### config.mk
export PLATFORM = asap7
export DESIGN_NAME = vec_mem_sequencer
export DESIGN_NICKNAME = d
export VERILOG_FILES = /design/src/rtl/vec_mem_sequencer.sv
export SDC_FILE = /design/constraint.sdc
export NUM_CORES = 1
export LEC_CHECK = 0
export BUFFER_PORTS_ARGS = -buffer_cell BUFx4_ASAP7_75t_R
export CAP_MARGIN = 20
export CORE_ASPECT_RATIO = 1.2
export CORE_MARGIN = 1
export CORE_UTILIZATION = 30
export CORNER = BC
export CTS_BUF_LIST = BUFx8_ASAP7_75t_R
export CTS_CLUSTER_SIZE = 12
export DETAILED_ROUTE_END_ITERATION = 7
export GPL_ROUTABILITY_DRIVEN = 0
export SLEW_MARGIN = 25
export SYNTH_ARGS = -nofsm -noshare
export SYNTH_HDL_FRONTEND = slang
export SYNTH_SLANG_ARGS = --single-unit
### constraint.sdc
# times in ps, capacitances in fF
create_clock -name clk -period 470 [get_ports clk]
set_clock_uncertainty 15 [all_clocks]
set_input_delay 94 -clock clk [delete_from_list [all_inputs] [get_ports clk]]
set_output_delay 94 -clock clk [all_outputs]
set_load 0.5 [all_outputs]
### src/rtl/vec_mem_sequencer.sv
`default_nettype none
// ============================================================================
// Module   : vec_mem_sequencer
// Brief    : Splits one vector memory op (VLDW/VLDH/VSTW/VSTB) into one
//            scalar data-memory beat per lane. Stalls the pipeline while
//            beats are in flight and assembles the load lanes.
//            Optional: define VSEQ_TIMEOUT_EN to abort an op when a beat
//            waits TIMEOUT_CYC cycles (err pulse, no VRF write).
// Revision : 1.0 - initial release
// ============================================================================
module vec_mem_sequencer #(
  parameter int LANES       = 4,
  parameter int LANE_W      = 16,
  parameter int ADDR_W      = 32,
  parameter int TIMEOUT_CYC = 255
) (
  input  logic                      clk,
  input  logic                      rst,
  input  logic                      start_i,
  input  logic                      is_store_i,
  input  logic                      narrow_i,
  input  logic [ADDR_W-1:0]         base_addr_i,
  input  logic [LANES*LANE_W-1:0]   store_vec_i,
  output logic                      stall_o,
  output logic                      busy_o,
  output logic                      mem_req_o,
  output logic                      mem_we_o,
  output logic [1:0]                mem_size_o,
  output logic [ADDR_W-1:0]         mem_addr_o,
  output logic [31:0]               mem_wdata_o,
  input  logic [31:0]               mem_rdata_i,
  input  logic                      mem_ready_i,
  output logic [LANES*LANE_W-1:0]   load_vec_o,
  output logic                      vrf_we_o,
  output logic                      done_o,
  output logic                      err_o
);

  localparam int LW = $clog2(LANES);

  localparam logic [1:0] S_IDLE   = 2'd0;
  localparam logic [1:0] S_ACCESS = 2'd1;
  localparam logic [1:0] S_DONE   = 2'd2;

  logic [1:0]              state_q, state_d;
  logic [LW-1:0]           lane_q;
  logic                    is_store_q;
  logic                    narrow_q;
  logic [ADDR_W-1:0]       base_q;
  logic [LANES*LANE_W-1:0] store_q;
  logic [LANES*LANE_W-1:0] load_vec_q;

  logic              w_accept;
  logic              w_beat_done;
  logic              w_last;
  logic              w_timeout;
  logic              w_to_flag;
  logic [ADDR_W-1:0] w_lane_ext;
  logic [ADDR_W-1:0] w_addr;
  logic [LANE_W-1:0] w_store_lane;
  logic [31:0]       w_wdata;
  logic [LANE_W-1:0] w_load_lane;
  logic              w_unused_ok;

  assign w_accept     = start_i && (state_q == S_IDLE);
  assign w_beat_done  = (state_q == S_ACCESS) && mem_ready_i;
  assign w_last       = (lane_q == LW'(LANES - 1));
  assign w_lane_ext   = ADDR_W'(lane_q);
  // Stride is 1 for narrow elements and 4 for words; the sum wraps mod 2^ADDR_W.
  assign w_addr       = base_q + (narrow_q ? w_lane_ext : (w_lane_ext << 2));
  assign w_store_lane = store_q[lane_q*LANE_W +: LANE_W];
  assign load_vec_o   = load_vec_q;
  // Upper read-data bits are unused for narrow lanes; fold them here.
  assign w_unused_ok  = &{1'b0, mem_rdata_i, (TIMEOUT_CYC == 0)};

`ifdef VSEQ_TIMEOUT_EN
  localparam int WW = $clog2(TIMEOUT_CYC + 1);
  logic [WW-1:0] wait_q;
  logic          timeout_q;

  assign w_timeout = (state_q == S_ACCESS) && !mem_ready_i
                     && (wait_q == WW'(TIMEOUT_CYC - 1));
  assign w_to_flag = timeout_q;

  // Per-beat wait counter; restarts whenever a new beat begins.
  always_ff @(posedge clk or posedge rst) begin
    if (rst) begin
      wait_q    <= '0;
      timeout_q <= 1'b0;
    end else if (w_accept) begin
      wait_q    <= '0;
      timeout_q <= 1'b0;
    end else if (state_q == S_ACCESS) begin
      if (mem_ready_i) begin
        wait_q <= '0;
      end else if (w_timeout) begin
        wait_q    <= '0;
        timeout_q <= 1'b1;
      end else begin
        wait_q <= wait_q + 1'b1;
      end
    end
  end
`else
  assign w_timeout = 1'b0;
  assign w_to_flag = 1'b0;
`endif

  // Store data: narrow ops send only the low byte of the lane.
  always_comb begin
    w_wdata = '0;
    if (narrow_q) w_wdata[7:0] = w_store_lane[7:0];
    else          w_wdata[LANE_W-1:0] = w_store_lane;
  end

  // Load lane extraction: narrow ops zero-extend the low byte.
  always_comb begin
    w_load_lane = '0;
    if (narrow_q) w_load_lane[7:0] = mem_rdata_i[7:0];
    else          w_load_lane = mem_rdata_i[LANE_W-1:0];
  end

  // State register.
  always_ff @(posedge clk or posedge rst) begin
    if (rst) state_q <= S_IDLE;
    else     state_q <= state_d;
  end

  // Next-state logic.
  always_comb begin
    state_d = state_q;
    case (state_q)
      S_IDLE:   if (start_i) state_d = S_ACCESS;
      S_ACCESS: if ((w_beat_done && w_last) || w_timeout) state_d = S_DONE;
      S_DONE:   state_d = S_IDLE;
      default:  state_d = S_IDLE;
    endcase
  end

  // Operand capture, lane counter and load assembly.
  always_ff @(posedge clk or posedge rst) begin
    if (rst) begin
      lane_q     <= '0;
      is_store_q <= 1'b0;
      narrow_q   <= 1'b0;
      base_q     <= '0;
      store_q    <= '0;
      load_vec_q <= '0;
    end else if (w_accept) begin
      lane_q     <= '0;
      is_store_q <= is_store_i;
      narrow_q   <= narrow_i;
      base_q     <= base_addr_i;
      store_q    <= store_vec_i;
      load_vec_q <= '0;
    end else if (w_beat_done) begin
      if (!is_store_q) load_vec_q[lane_q*LANE_W +: LANE_W] <= w_load_lane;
      lane_q <= lane_q + 1'b1;
    end
  end

  // Output decode from the current state.
  always_comb begin
    stall_o     = w_accept;
    busy_o      = 1'b0;
    mem_req_o   = 1'b0;
    mem_we_o    = 1'b0;
    mem_size_o  = 2'b00;
    mem_addr_o  = '0;
    mem_wdata_o = '0;
    vrf_we_o    = 1'b0;
    done_o      = 1'b0;
    err_o       = 1'b0;
    case (state_q)
      S_ACCESS: begin
        stall_o     = 1'b1;
        busy_o      = 1'b1;
        mem_req_o   = 1'b1;
        mem_we_o    = is_store_q;
        mem_size_o  = narrow_q ? 2'b00 : 2'b10;
        mem_addr_o  = w_addr;
        mem_wdata_o = w_wdata;
      end
      S_DONE: begin
        busy_o   = 1'b1;
        done_o   = 1'b1;
        vrf_we_o = !is_store_q && !w_to_flag;
        err_o    = w_to_flag;
      end
      default: ;
    endcase
  end

endmodule
`default_nettype wire

# Word-level counts from Yosys, hierarchy flattened
# Cells that the tools add are included.
totals:
  mem_bits_ro: 0
  out_inout_bits: 137
  n_memories: 0
  ff_bits: 166
  inputBits: 134
  mem_bits_rw: 0
  latchBits: 0
  wordCells: 50
classes:
  n_eq_ne: 6
  order_cmp: 0
  shifts: 3
  div: 0
  bitwise: 0
  add_sub_neg: 3
  muxes: 22
  multipliers: 0
  n_reduce_logical: 9
op_table:
  columns: ["op", "count"]
  rows:
  - ["$mux 64", 3]
  - ["$bwmux 64", 1]
  - ["$shift 16x34->64 const A", 1]
  - ["$shiftx 16x34->64", 1]
  - ["$shiftx 64x7->16", 1]
  - ["$neg 6->34", 1]
  - ["$add 32x4->32", 1]
  - ["$mux 32", 1]
  - ["$mux 16", 1]
  - ["$mux 8", 2]
  - ["$mux 2", 6]
  - ["$mux 1", 6]
  - ["$eq 2x2->1 const B", 2]
  - ["$mux 4", 1]
  - ["$ne 2x1->1 const B", 2]
  - ["$pmux 2 s2", 1]
  - ["$reduce_and 2->1", 2]
  - ["$logic_and 1x1->1", 3]
  - ["$add 2x1->2 const B", 1]
  - ["$eq 2x1->1 const B", 1]
  - ["$logic_not 2->1", 1]
  - ["$ne 2x2->1 const B", 1]
  - ["$reduce_bool 2->1", 1]
  - ["$reduce_or 2->1", 1]
  - ["$logic_not 1->1", 1]

# Longest topological paths before layout
# Gate-level depths: netlist of run 1.
depth:
  word_depth: 6
  ltp_mapped: 12

# Worst setup path before layout of run 1
# Ideal clock, no wire load.
synth_path:
  path_type: "register -> output"
  startpoint: "register lane_q[0]"
  endpoint: "output mem_addr_o[7]"
  slack_ps: 39.5
  path_buffers: 3
  required_time_ps: 361.0
  stages_incl_launch_ff: 13
  arrival_ps: 321.5
  path_cell_list: "DFFASRHQNx1 -> BUFx2 -> BUFx2 -> OR3x1 -> INVx1 -> FAx1 -> AO21x1 -> OA211x2 -> OA21x2 -> BUFx6f -> OR4x1 -> XOR2x2 -> AND2x4"
synth_via:
  elab_chain_cells: 3
synth_lines:
  columns: ["element", "line_no", "text"]
  rows:
  - ["from (decl)", "46", "logic [LW-1:0] lane_q;"]
  - ["from (signal assigned)", "158", "lane_q <= lane_q + 1'b1;"]
  - ["$mux 4", "70", "assign w_addr = base_q + (narrow_q ? w_lane_ext : (w_lane_ext << 2));"]
  - ["$add 32x4->32", "70", null]
  - ["$mux 32", "174", "case (state_q)"]
  - ["to (decl)", "29", "output logic [ADDR_W-1:0] mem_addr_o,"]
# No other way between the ends.

# Final worst setup path of run 1
layout_path:
  startpoint: "register base_q[0]"
  endpoint: "output mem_addr_o[29]"
layout_via:
  elab_chain_cells: 2
layout_lines:
  columns: ["element", "line_no", "text"]
  rows:
  - ["from (decl)", "49", "logic [ADDR_W-1:0] base_q;"]
  - ["from (signal assigned)", "153", "base_q <= base_addr_i;"]
  - ["$add 32x4->32", "70", null]
  - ["$mux 32", "174", null]
# No other way between the ends.

==> qor.txt, run 1 <==
Critical path peak fanout = 12
Hold Path Class = flop to flop
Worst setup path category = flop to output pin
DRT antenna net count = 0
Slew Limit Fails = 0
Synth cell types = 34
Startpoint types = flop
TritonCTS clock tree = built
Lkg Pwr = 87.9 nW
Worst r2r src = lane_q[1]
Vias = 9608
TritonCTS Buffers = 17
Clock sink total = 166
R2r worst-path depth = 8
CTS H-tree depth = 4
Crit path to = mem_addr_o[29]
Register area share after synthesis = 48.3%
Skew-Pair Late Insertion Delay = 50 ps
Register bit total from synthesis = 166
Yosys Warn Count = 1
Largest net degree at the start of global routing = 117
Pre-antenna DRT Iters = 4
Final setup vio count = 0
# rows = 84
Reg-to-reg slack, setup = 178 ps
Synth async-reset ratio = 100%
Avg Cell Area, Syn = 0.140 um^2
Worst hold path startpoint = load_vec_o[9]
Global routing usage on M2 = 16.7%
Nets = 1432
CP startpoint = base_q[0]
Die X = 21.0 um
Clk buf depth = 2
Worst slew margin = 46.7%
Tcrit/Tclk final = 96.5%
Post-Syn Area = 130 um^2
Hold_buf cts = 0
Reg2Reg Capture Point = load_vec_o[26]
Synth Flop Type = DFFASRHQNx1
Post-Synthesis Cells = 928
RSZ-0062 raised after global routing = false
Slew @ Worst Pin = 170 ps
Max-cap viol count = 0
Overall Global Routing Usage = 7.88%
# DRC = 0
Total congestion overflow = 0
Clock transition at path regs = 14 ps
Layout cell share with drive strength beyond 1 = 42.3%
Max Clock Freq = 2.21 GHz
CORE AREA = 430 um^2
HPWL Detailed = 2390 um
Wire per inst = 2.26 um
First-pass GRT wire length = 5060 um
Die Ht = 24.8 um
PwrDens = 20200 mW/mm^2
# diodes = 0
Setup ws final = 16.7 ps
Final Hold Vio Count = 0
Grt M4 use = 3.07%
Worst Setup End Kind = output pin
Critical Path RT = 361 ps
Worst path arrival time = 344 ps
Drt via density = 6.50
Initial Util = 30.3%
# fillers = 2189
Top Usage Layer GRT = M2
P&R area growth vs syn = 28.7%
Clock period minus worst slack = 453 ps
DIE AREA = 522 um^2
Vias in the first global route = 8990
Status = finished clean
M3 Usage GRT = 15.5%
PortBufs = 236
DP Worst Slack = 51.4 ps
Initial drt markers = 174
Setup Total Neg Slack = 0 ps
Routed wire length = 3340 um
I/O Pins = 271
Clock Tree Root = BUFx8
VDD IR max = 0.00374 V
==> area by class of cell <==
cell class	instances	area (um^2)	share of cell area, %
well taps	168	4.90	2.92
multi-input cells	562	55.9	33.3
tie cells	184	8.05	4.80
clock buffers	18	3.15	1.88
inverters	111	4.88	2.91
flip-flops and latches	166	62.9	37.5
clock inverters	14	1.60	0.956
repair buffers	255	26.3	15.7
==> metrics by stage <==
| stage | std cells | hold slack [ps] | total power, W | util [%] | area, um^2 |
|---|---|---|---|---|---|
| after floorplan | 1110 | 29.6 | 0.00242 | - | 138 |
| after global placement | 1441 | 30.7 | 0.00300 | 37.7 | 162 |
| after detailed placement | 1441 | 30.6 | 0.00301 | 37.7 | 162 |
| after CTS | 1473 | 31.0 | 0.00342 | 38.9 | 167 |
| after global routing | 1478 | 32.5 | 0.00354 | 39.0 | 168 |
| final | 1478 | 30.8 | 0.00339 | 39.0 | 168 |
==> layer usage <==
layer  routed length, um  part of all wire [%]
M7                     0                     0
M6                     0                     0
M5                   189                   5.7
M4                   310                   9.3
M3                  1620                    48
M2                  1220                    37
==> Yosys cell counts, drive strengths merged, types with 6 or more instances <==
master	count	area (um^2)
NAND2	138	12.1
AO21	28	2.45
INV	111	4.86
OR3	25	2.20
OAI21	28	3.27
AOI21	6	0.700
OA211	72	8.40
OA21	119	12.1
AND2	16	1.46
AND3	44	3.85
BUF	87	6.59
OR2	44	3.94
NOR2	7	0.612
OR4	10	1.02
XNOR2	6	0.962
DFFASRHQN	166	62.9
==> cell usage in the layout (no fill, tap or decap), types with 5 or more instances in the layout <==
cell / n
AND3x1: 44
AND2x2: 15
DFFASRHQNx1: 166
OA211x2: 72
AO21x1: 28
NAND2x1: 138
OAI21x1: 28
XNOR2x2: 6
OR4x1: 10
OR3x1: 22
TIEHIx1: 166
INVx1: 110
AOI21x1: 6
OA21x2: 119
BUFx3: 13
BUFx8: 18
OR2x2: 43
TIELOx1: 18
BUFx6f: 5
BUFx4: 236
NOR2x1: 7
==> state kept, by name, indices dropped and copies added (netlist names) <==
name / flops
base_q: 32
narrow_q: 1
lane_q: 2
store_q: 64
load_vec_o: 64
state_q: 2
is_store_q: 1
==> worst max-delay path, cell delays in order, from the launching register on <==
cell and delay (ps):
DFFASRHQNx1 51, OR3x1 27, INVx1 10, FAx1 28, AO21x1 21, OA211x2 27, OA21x2 32, OR3x2 43
OAI21x1 15, AND3x1 20, BUFx4 18
==> logic make-up (layout without fill, tap and decap cells) <==
logic type / count (synthesis) / in the layout / share of synthesized area (%)
adders and majority gates: 1 / 1 / 0.157
xor gates and xnor gates: 10 / 10 / 1.23
DFF: 166 / 166 / 48.3
and+or+nand+nor: 293 / 293 / 20.2
other: 2 / 184 / 0.0671
buffers and inverters: 198 / 398 / 8.78
AOI/OAI and AO/OA: 258 / 258 / 21.3
==> what timing repair did <==
item / 4_1_cts / 5_1_grt
setup endpoints to repair: 5 / 7
setup buffers: 0 / 4
pin swaps: 0 / 1
gates resized for setup: 1 / 0
==> where the power goes <==
group / leakage (nW) / switching, W / internal (W)
Sequential: 19.3 / 0.000204 / 0.000888
Combinational: 65.0 / 0.000744 / 0.00115
Clock: 3.61 / 0.000218 / 0.000190
Total: 87.9 / 0.00117 / 0.00223
==> worst min path at each step <==
stage,endpoint,cells past startpoint,slack [ps]
2_1_floorplan,load_vec_o[10],2,30
6_report,load_vec_o[9],2,31
3_3_place_gp,load_vec_o[42],2,31
5_1_grt,load_vec_o[41],2,32
3_5_place_dp,load_vec_o[9],2,31
4_1_cts,load_vec_o[9],2,31
(Power assumes the default switching activity.)
==> run 2: changes to the inputs <==
- clock period: 470 -> 520 ps (I/O delays scaled with it)
==> run 2 against run 1 <==
Combinational power fell by 9.5%; cell count shrank 0.54%; final area down 0.87%; worst setup slack better by 18 ps; sequential power is 9% lower; clock power down 12%; largest cell class unchanged; highest routed layer unchanged; sequential share of layout area grew 0.33 points; die area stayed put.
==> qor.txt, run 2 (same netlist as run 1, synthesis figures left out) <==
Clk buf depth = 2
Drt via density = 6.52
Fin util = 38.7%
Worst setup path category = flop to output pin
HPWL Detailed = 2380 um
CORE AREA = 430 um^2
Net load switching power = 0.00104 W
Seq pwr share = 32.3%
CP bufs+invs = 2
CTS H-tree depth = 4
Final Hold Vio Count = 0
Initial Util = 30.3%
Max-cap viol count = 0
Layout cell share with drive strength beyond 1 = 41.7%
Clock Tree Root = BUFx8
Clock period minus worst slack = 485 ps
Routed wire length = 3320 um
# diodes = 0
Switching share of power = 34.2%
PwrDens = 18400 mW/mm^2
Hold Path Class = flop to flop
RSZ-0062 raised after global routing = false
Pre-antenna DRT Iters = 4
Initial drt markers = 175
Comb pwr share = 56.0%
Hold_ws = 30.7 ps
I/O Pins = 271
Status = finished clean
TritonCTS Buffers = 17
Max Clock Freq = 2.06 GHz
Slew Limit Fails = 0
Slew @ Worst Pin = 191 ps
# DRC = 0
Overall Global Routing Usage = 7.80%
Most frequent cells in the layout = 236 x BUFx4, 166 x DFFASRHQNx1, 166 x TIEHIx1, 138 x NAND2x1, 119 x OA21x2
Worst path arrival time = 366 ps
PortBufs = 236
Placed cell area = 162 um^2
Clk pwr share = 11.7%
Internal power = 0.00201 W
Largest net degree at the start of global routing = 78
TritonCTS clock tree = built
# rows = 84
CP peak stage delay = 55 ps
# fillers = 2173
Final setup vio count = 0
Total congestion overflow = 0
Clock transition at path regs = 14 ps
Setup bufs post-CTS = 0
DRT antenna net count = 0
CP cell instances = OR3x1, INVx1, FAx1, AO21x1, OA211x2, OA21x2, OR3x1, OAI21x1, AND3x1, BUFx4
Setup Total Neg Slack = 0 ps
Startpoint types = flop
Fin area = 166 um^2
Nets = 1425
Clock sink total = 166
Slowest-stage cell, CP = DFFASRHQNx1
Lkg Pwr = 86.6 nW
Skew-Pair Late Insertion Delay = 49 ps
Wire per inst = 2.26 um
Tcrit/Tclk final = 93.3%
Worst Setup End Kind = output pin
Vias in the first global route = 8920
Power, Total = 0.00305 W
P&R area growth vs syn = 27.6%
Vias = 9587
Die Ht = 24.8 um
Critical path peak fanout = 12
CP most frequent cell = OR3x1
Critical Path RT = 401 ps
Hold_buf cts = 0
DIE AREA = 522 um^2
VDD IR max = 0.00369 V
Worst slew margin = 40.2%
Die X = 21.0 um
Post-cts sizing count = 0
Top cell family by delay on the critical path = simple AND/OR/NAND/NOR gates
Leading cell type in the layout, fill and taps excluded = BUFx4
First-pass GRT wire length = 5010 um
## run 2: layer usage
| layer | share of wire [%] | vias to the layer above | GRT usage [%] | wire length [um] |
|---|---|---|---|---|
| M7 | 0 | - | 0 | 0 |
| M6 | 0 | 0 | 0 | 0 |
| M5 | 5.0 | 0 | 2.91 | 166 |
| M4 | 10 | 143 | 3.48 | 332 |
| M3 | 48 | 559 | 15.3 | 1610 |
| M2 | 36 | 5307 | 16.6 | 1210 |
| M1 | - | 3578 | - | - |
## run 2: per-stage QoR
step	setup WS, ps	std cells
6_report	34.9	1470
5_1_grt	17.3	1470
4_1_cts	32.2	1470
3_5_place_dp	89.8	1439
3_3_place_gp	91.3	1439
2_1_floorplan	79.5	1110
## run 2: worst register-to-register path: cells and delay by family (launching register included)
kind / cells / stage delay [ps]
buf+inv: 1 / 19
flops: 1 / 58
compound gates: 1 / 20
simple gates: 3 / 175
## run 2: area by class of cell
| class | count | area [um^2] | area share (%) |
|---|---|---|---|
| Clock inverter | 13 | 1.01 | 0.605 |
| Inverter | 111 | 4.88 | 2.94 |
| Timing Repair Buffer | 248 | 25.4 | 15.3 |
| Multi-Input combinational cell | 562 | 55.9 | 33.6 |
| Tap cell | 168 | 4.90 | 2.95 |
| Tie cell | 184 | 8.05 | 4.84 |
| Sequential cell | 166 | 62.9 | 37.8 |
| Clock buffer | 18 | 3.15 | 1.89 |
## run 2: power by group through the flow
| stage | logic (W) | registers [W] | clock network [W] |
|---|---|---|---|
| after floorplan | 0.00122 | 0.000966 | 0 |
| after global placement | 0.00171 | 0.000998 | 0 |
| after detailed placement | 0.00172 | 0.000999 | 0 |
| after CTS | 0.00173 | 0.000988 | 0.000365 |
| after global routing | 0.00180 | 0.00100 | 0.000379 |
| final | 0.00171 | 0.000987 | 0.000357 |
## run 2: final timing paths
path                                start  slack [ps]  cells past startpoint        endpoint
max                             base_q[0]          35                     10  mem_addr_o[29]
min                        load_vec_o[41]          31                      2  load_vec_o[41]
max reg2reg                    state_q[1]         219                      5  load_vec_o[29]
min reg2reg                load_vec_o[41]          31                      2  load_vec_o[41]
max in group asynchronous             rst         321                      3      store_q[5]
min in group asynchronous             rst          55                      2  load_vec_o[46]
==> run 3: changes to the inputs <==
- CELL_PAD_IN_SITES_DETAIL_PLACEMENT: default -> 1
- CELL_PAD_IN_SITES_GLOBAL_PLACEMENT: default -> 1
- PLACE_DENSITY_LB_ADDON: default -> 0.1
==> run 3 against run 2 <==
Clock-buffer cell count is 1 lower; via count increased by 0.58%; global-route usage rose by 0.60 points; sequential power hardly changed; flip-flop and latch count is the same; critical path depth fell by 1; first-iteration DRC count rose by 2.9%; utilization is 0.14 points higher; final area increased by 0.36%; sequential share of layout area fell by 0.14 points; cell count grew 0.27%; register-to-register slack got worse by 41 ps; critical path type unchanged.
==> qor.txt, run 3 (same netlist as run 1, synthesis figures left out) <==
Worst r2r src = state_q[1]
Vias = 9643
Status = finished clean
Reg-to-reg slack, setup = 179 ps
Critical Path RT = 401 ps
# fillers = 2643
CP peak stage delay = 56 ps
Worst path arrival time = 364 ps
Internal power = 0.00200 W
Hold_buf cts = 0
Routed wire length = 3580 um
HPWL Detailed = 2600 um
Worst hold path startpoint = load_vec_o[57]
Die Ht = 24.8 um
Net load switching power = 0.00106 W
Post-cts sizing count = 0
R2r worst-path depth = 5
Largest net degree at the start of global routing = 109
Die X = 21.0 um
Final setup vio count = 0
P&R area growth vs syn = 28.0%
Max-cap viol count = 0
Max Clock Freq = 2.07 GHz
Startpoint types = flop
CORE AREA = 430 um^2
Total congestion overflow = 0
Clk buf depth = 2
Lkg Pwr = 86.7 nW
Drt via density = 6.54
Worst setup path category = flop to output pin
# rows = 84
Seq pwr share = 32.3%
VDD IR max = 0.00412 V
TritonCTS clock tree = built
WL M4 = 311 um
First-pass GRT wire length = 5370 um
Clock period minus worst slack = 483 ps
Hold_ws = 31.1 ps
Switching share of power = 34.6%
DRT M2 WL = 1450 um
Initial drt markers = 180
PwrDens = 18400 mW/mm^2
Vias in the first global route = 9201
Worst Setup End Kind = output pin
Skew-Pair Late Insertion Delay = 50 ps
Final cell count without fillers = 1474
Nets = 1428
Placed Cells = 1442
Layout cell share with drive strength beyond 1 = 42.0%
Clock sink total = 166
RSZ-0062 raised after global routing = false
Clk pwr share = 11.8%
Pre-antenna DRT Iters = 5
Overall Global Routing Usage = 8.40%
Initial Util = 30.3%
PortBufs = 236
TritonCTS Buffers = 17
Wire per inst = 2.43 um
# diodes = 0
Comb pwr share = 55.9%
Slew Limit Fails = 0
Worst slew margin = 36.5%
I/O Pins = 271
Reg2Reg Capture Point = store_q[35]
Slowest-stage cell, CP = DFFASRHQNx1
Fin util = 38.8%
Hold Path Class = flop to flop
Critical path peak fanout = 12
Tcrit/Tclk final = 92.8%
# DRC = 0
M3 Wirelength = 1670 um
Number of cells on the worst hold path = 2
DIE AREA = 522 um^2
Final Hold Vio Count = 0
Clock transition at path regs = 14 ps
Setup Total Neg Slack = 0 ps
Worst Hold Path EP = load_vec_o[57]
DRT antenna net count = 0
Clock Tree Root = BUFx8
CTS H-tree depth = 4
Setup bufs post-CTS = 0
CP cell instances = OR3x1, INVx1, FAx1, AO21x1, OA211x2, OA21x2, OR3x1, OA211x2, BUFx4
Slew @ Worst Pin = 203 ps
Leading cell type in the layout, fill and taps excluded = BUFx4
Most frequent cells in the layout = 236 x BUFx4, 166 x DFFASRHQNx1, 166 x TIEHIx1, 138 x NAND2x1, 119 x OA21x2
[run 3: cell types whose count changed in the layout (fill, tap and decap cells not counted), sizes merged]
cell / previous run / this run
CKINVDC: 0 / 2
BUF: 266 / 268
[run 3: cell type report]
type                            count  area [um^2]  area share (%)
Clock buffer                       17         2.97            1.78
Clock inverter                     15         1.69            1.01
Inverter                          111         4.88            2.93
Multi-Input combinational cell    562         55.9            33.5
Sequential cell                   166         62.9            37.7
Tap cell                          168         4.90            2.94
Tie cell                          184         8.05            4.82
Timing Repair Buffer              251         25.5            15.3
[run 3: routing by layer]
layer  up-vias  GRT usage [%]
M1        3585              -
M2        5469           18.9
M3         459           16.2
M4         128           3.32
M5           2           2.98
M6           0              0
M7           -              0
[run 3: per-stage QoR]
stage               power [W]  setup slack [ps]  area [um^2]
floorplan             0.00219              79.5          138
global placement      0.00273              94.3          162
detailed placement    0.00273              91.4          162
CTS                   0.00310              32.9          167
global route          0.00320              22.2          167
finish                0.00306              37.4          167
[run 3: critical path, delay by kind of cell, from the launching register on]
| kind | cells | cell delay (ps) |
|---|---|---|
| AOI/OAI and AO/OA | 4 | 116 |
| adders and majority gates | 1 | 28 |
| DFF | 1 | 56 |
| buffers and inverters | 2 | 29 |
| and+or+nand+nor | 2 | 79 |
[run 3: worst max path at each step]
stage          startpoint              to  slack (ps)  cells past startpoint
5_1_grt         base_q[0]  mem_addr_o[16]          22                     10
4_1_cts         base_q[0]  mem_addr_o[16]          33                      9
3_3_place_gp    base_q[0]  mem_addr_o[16]          94                      9
3_5_place_dp    base_q[0]  mem_addr_o[16]          91                      9
6_report        base_q[0]  mem_addr_o[16]          37                      9
2_1_floorplan   lane_q[0]   mem_addr_o[7]          79                     12
[run 3: power by group through the flow]
stage                     logic [W]  registers, W  clock network, W
after floorplan             0.00122      0.000966                 0
after global placement      0.00173       0.00100                 0
after detailed placement    0.00173       0.00100                 0
after CTS                   0.00174      0.000992          0.000372
after global routing        0.00181       0.00101          0.000386
final                       0.00171      0.000989          0.000363
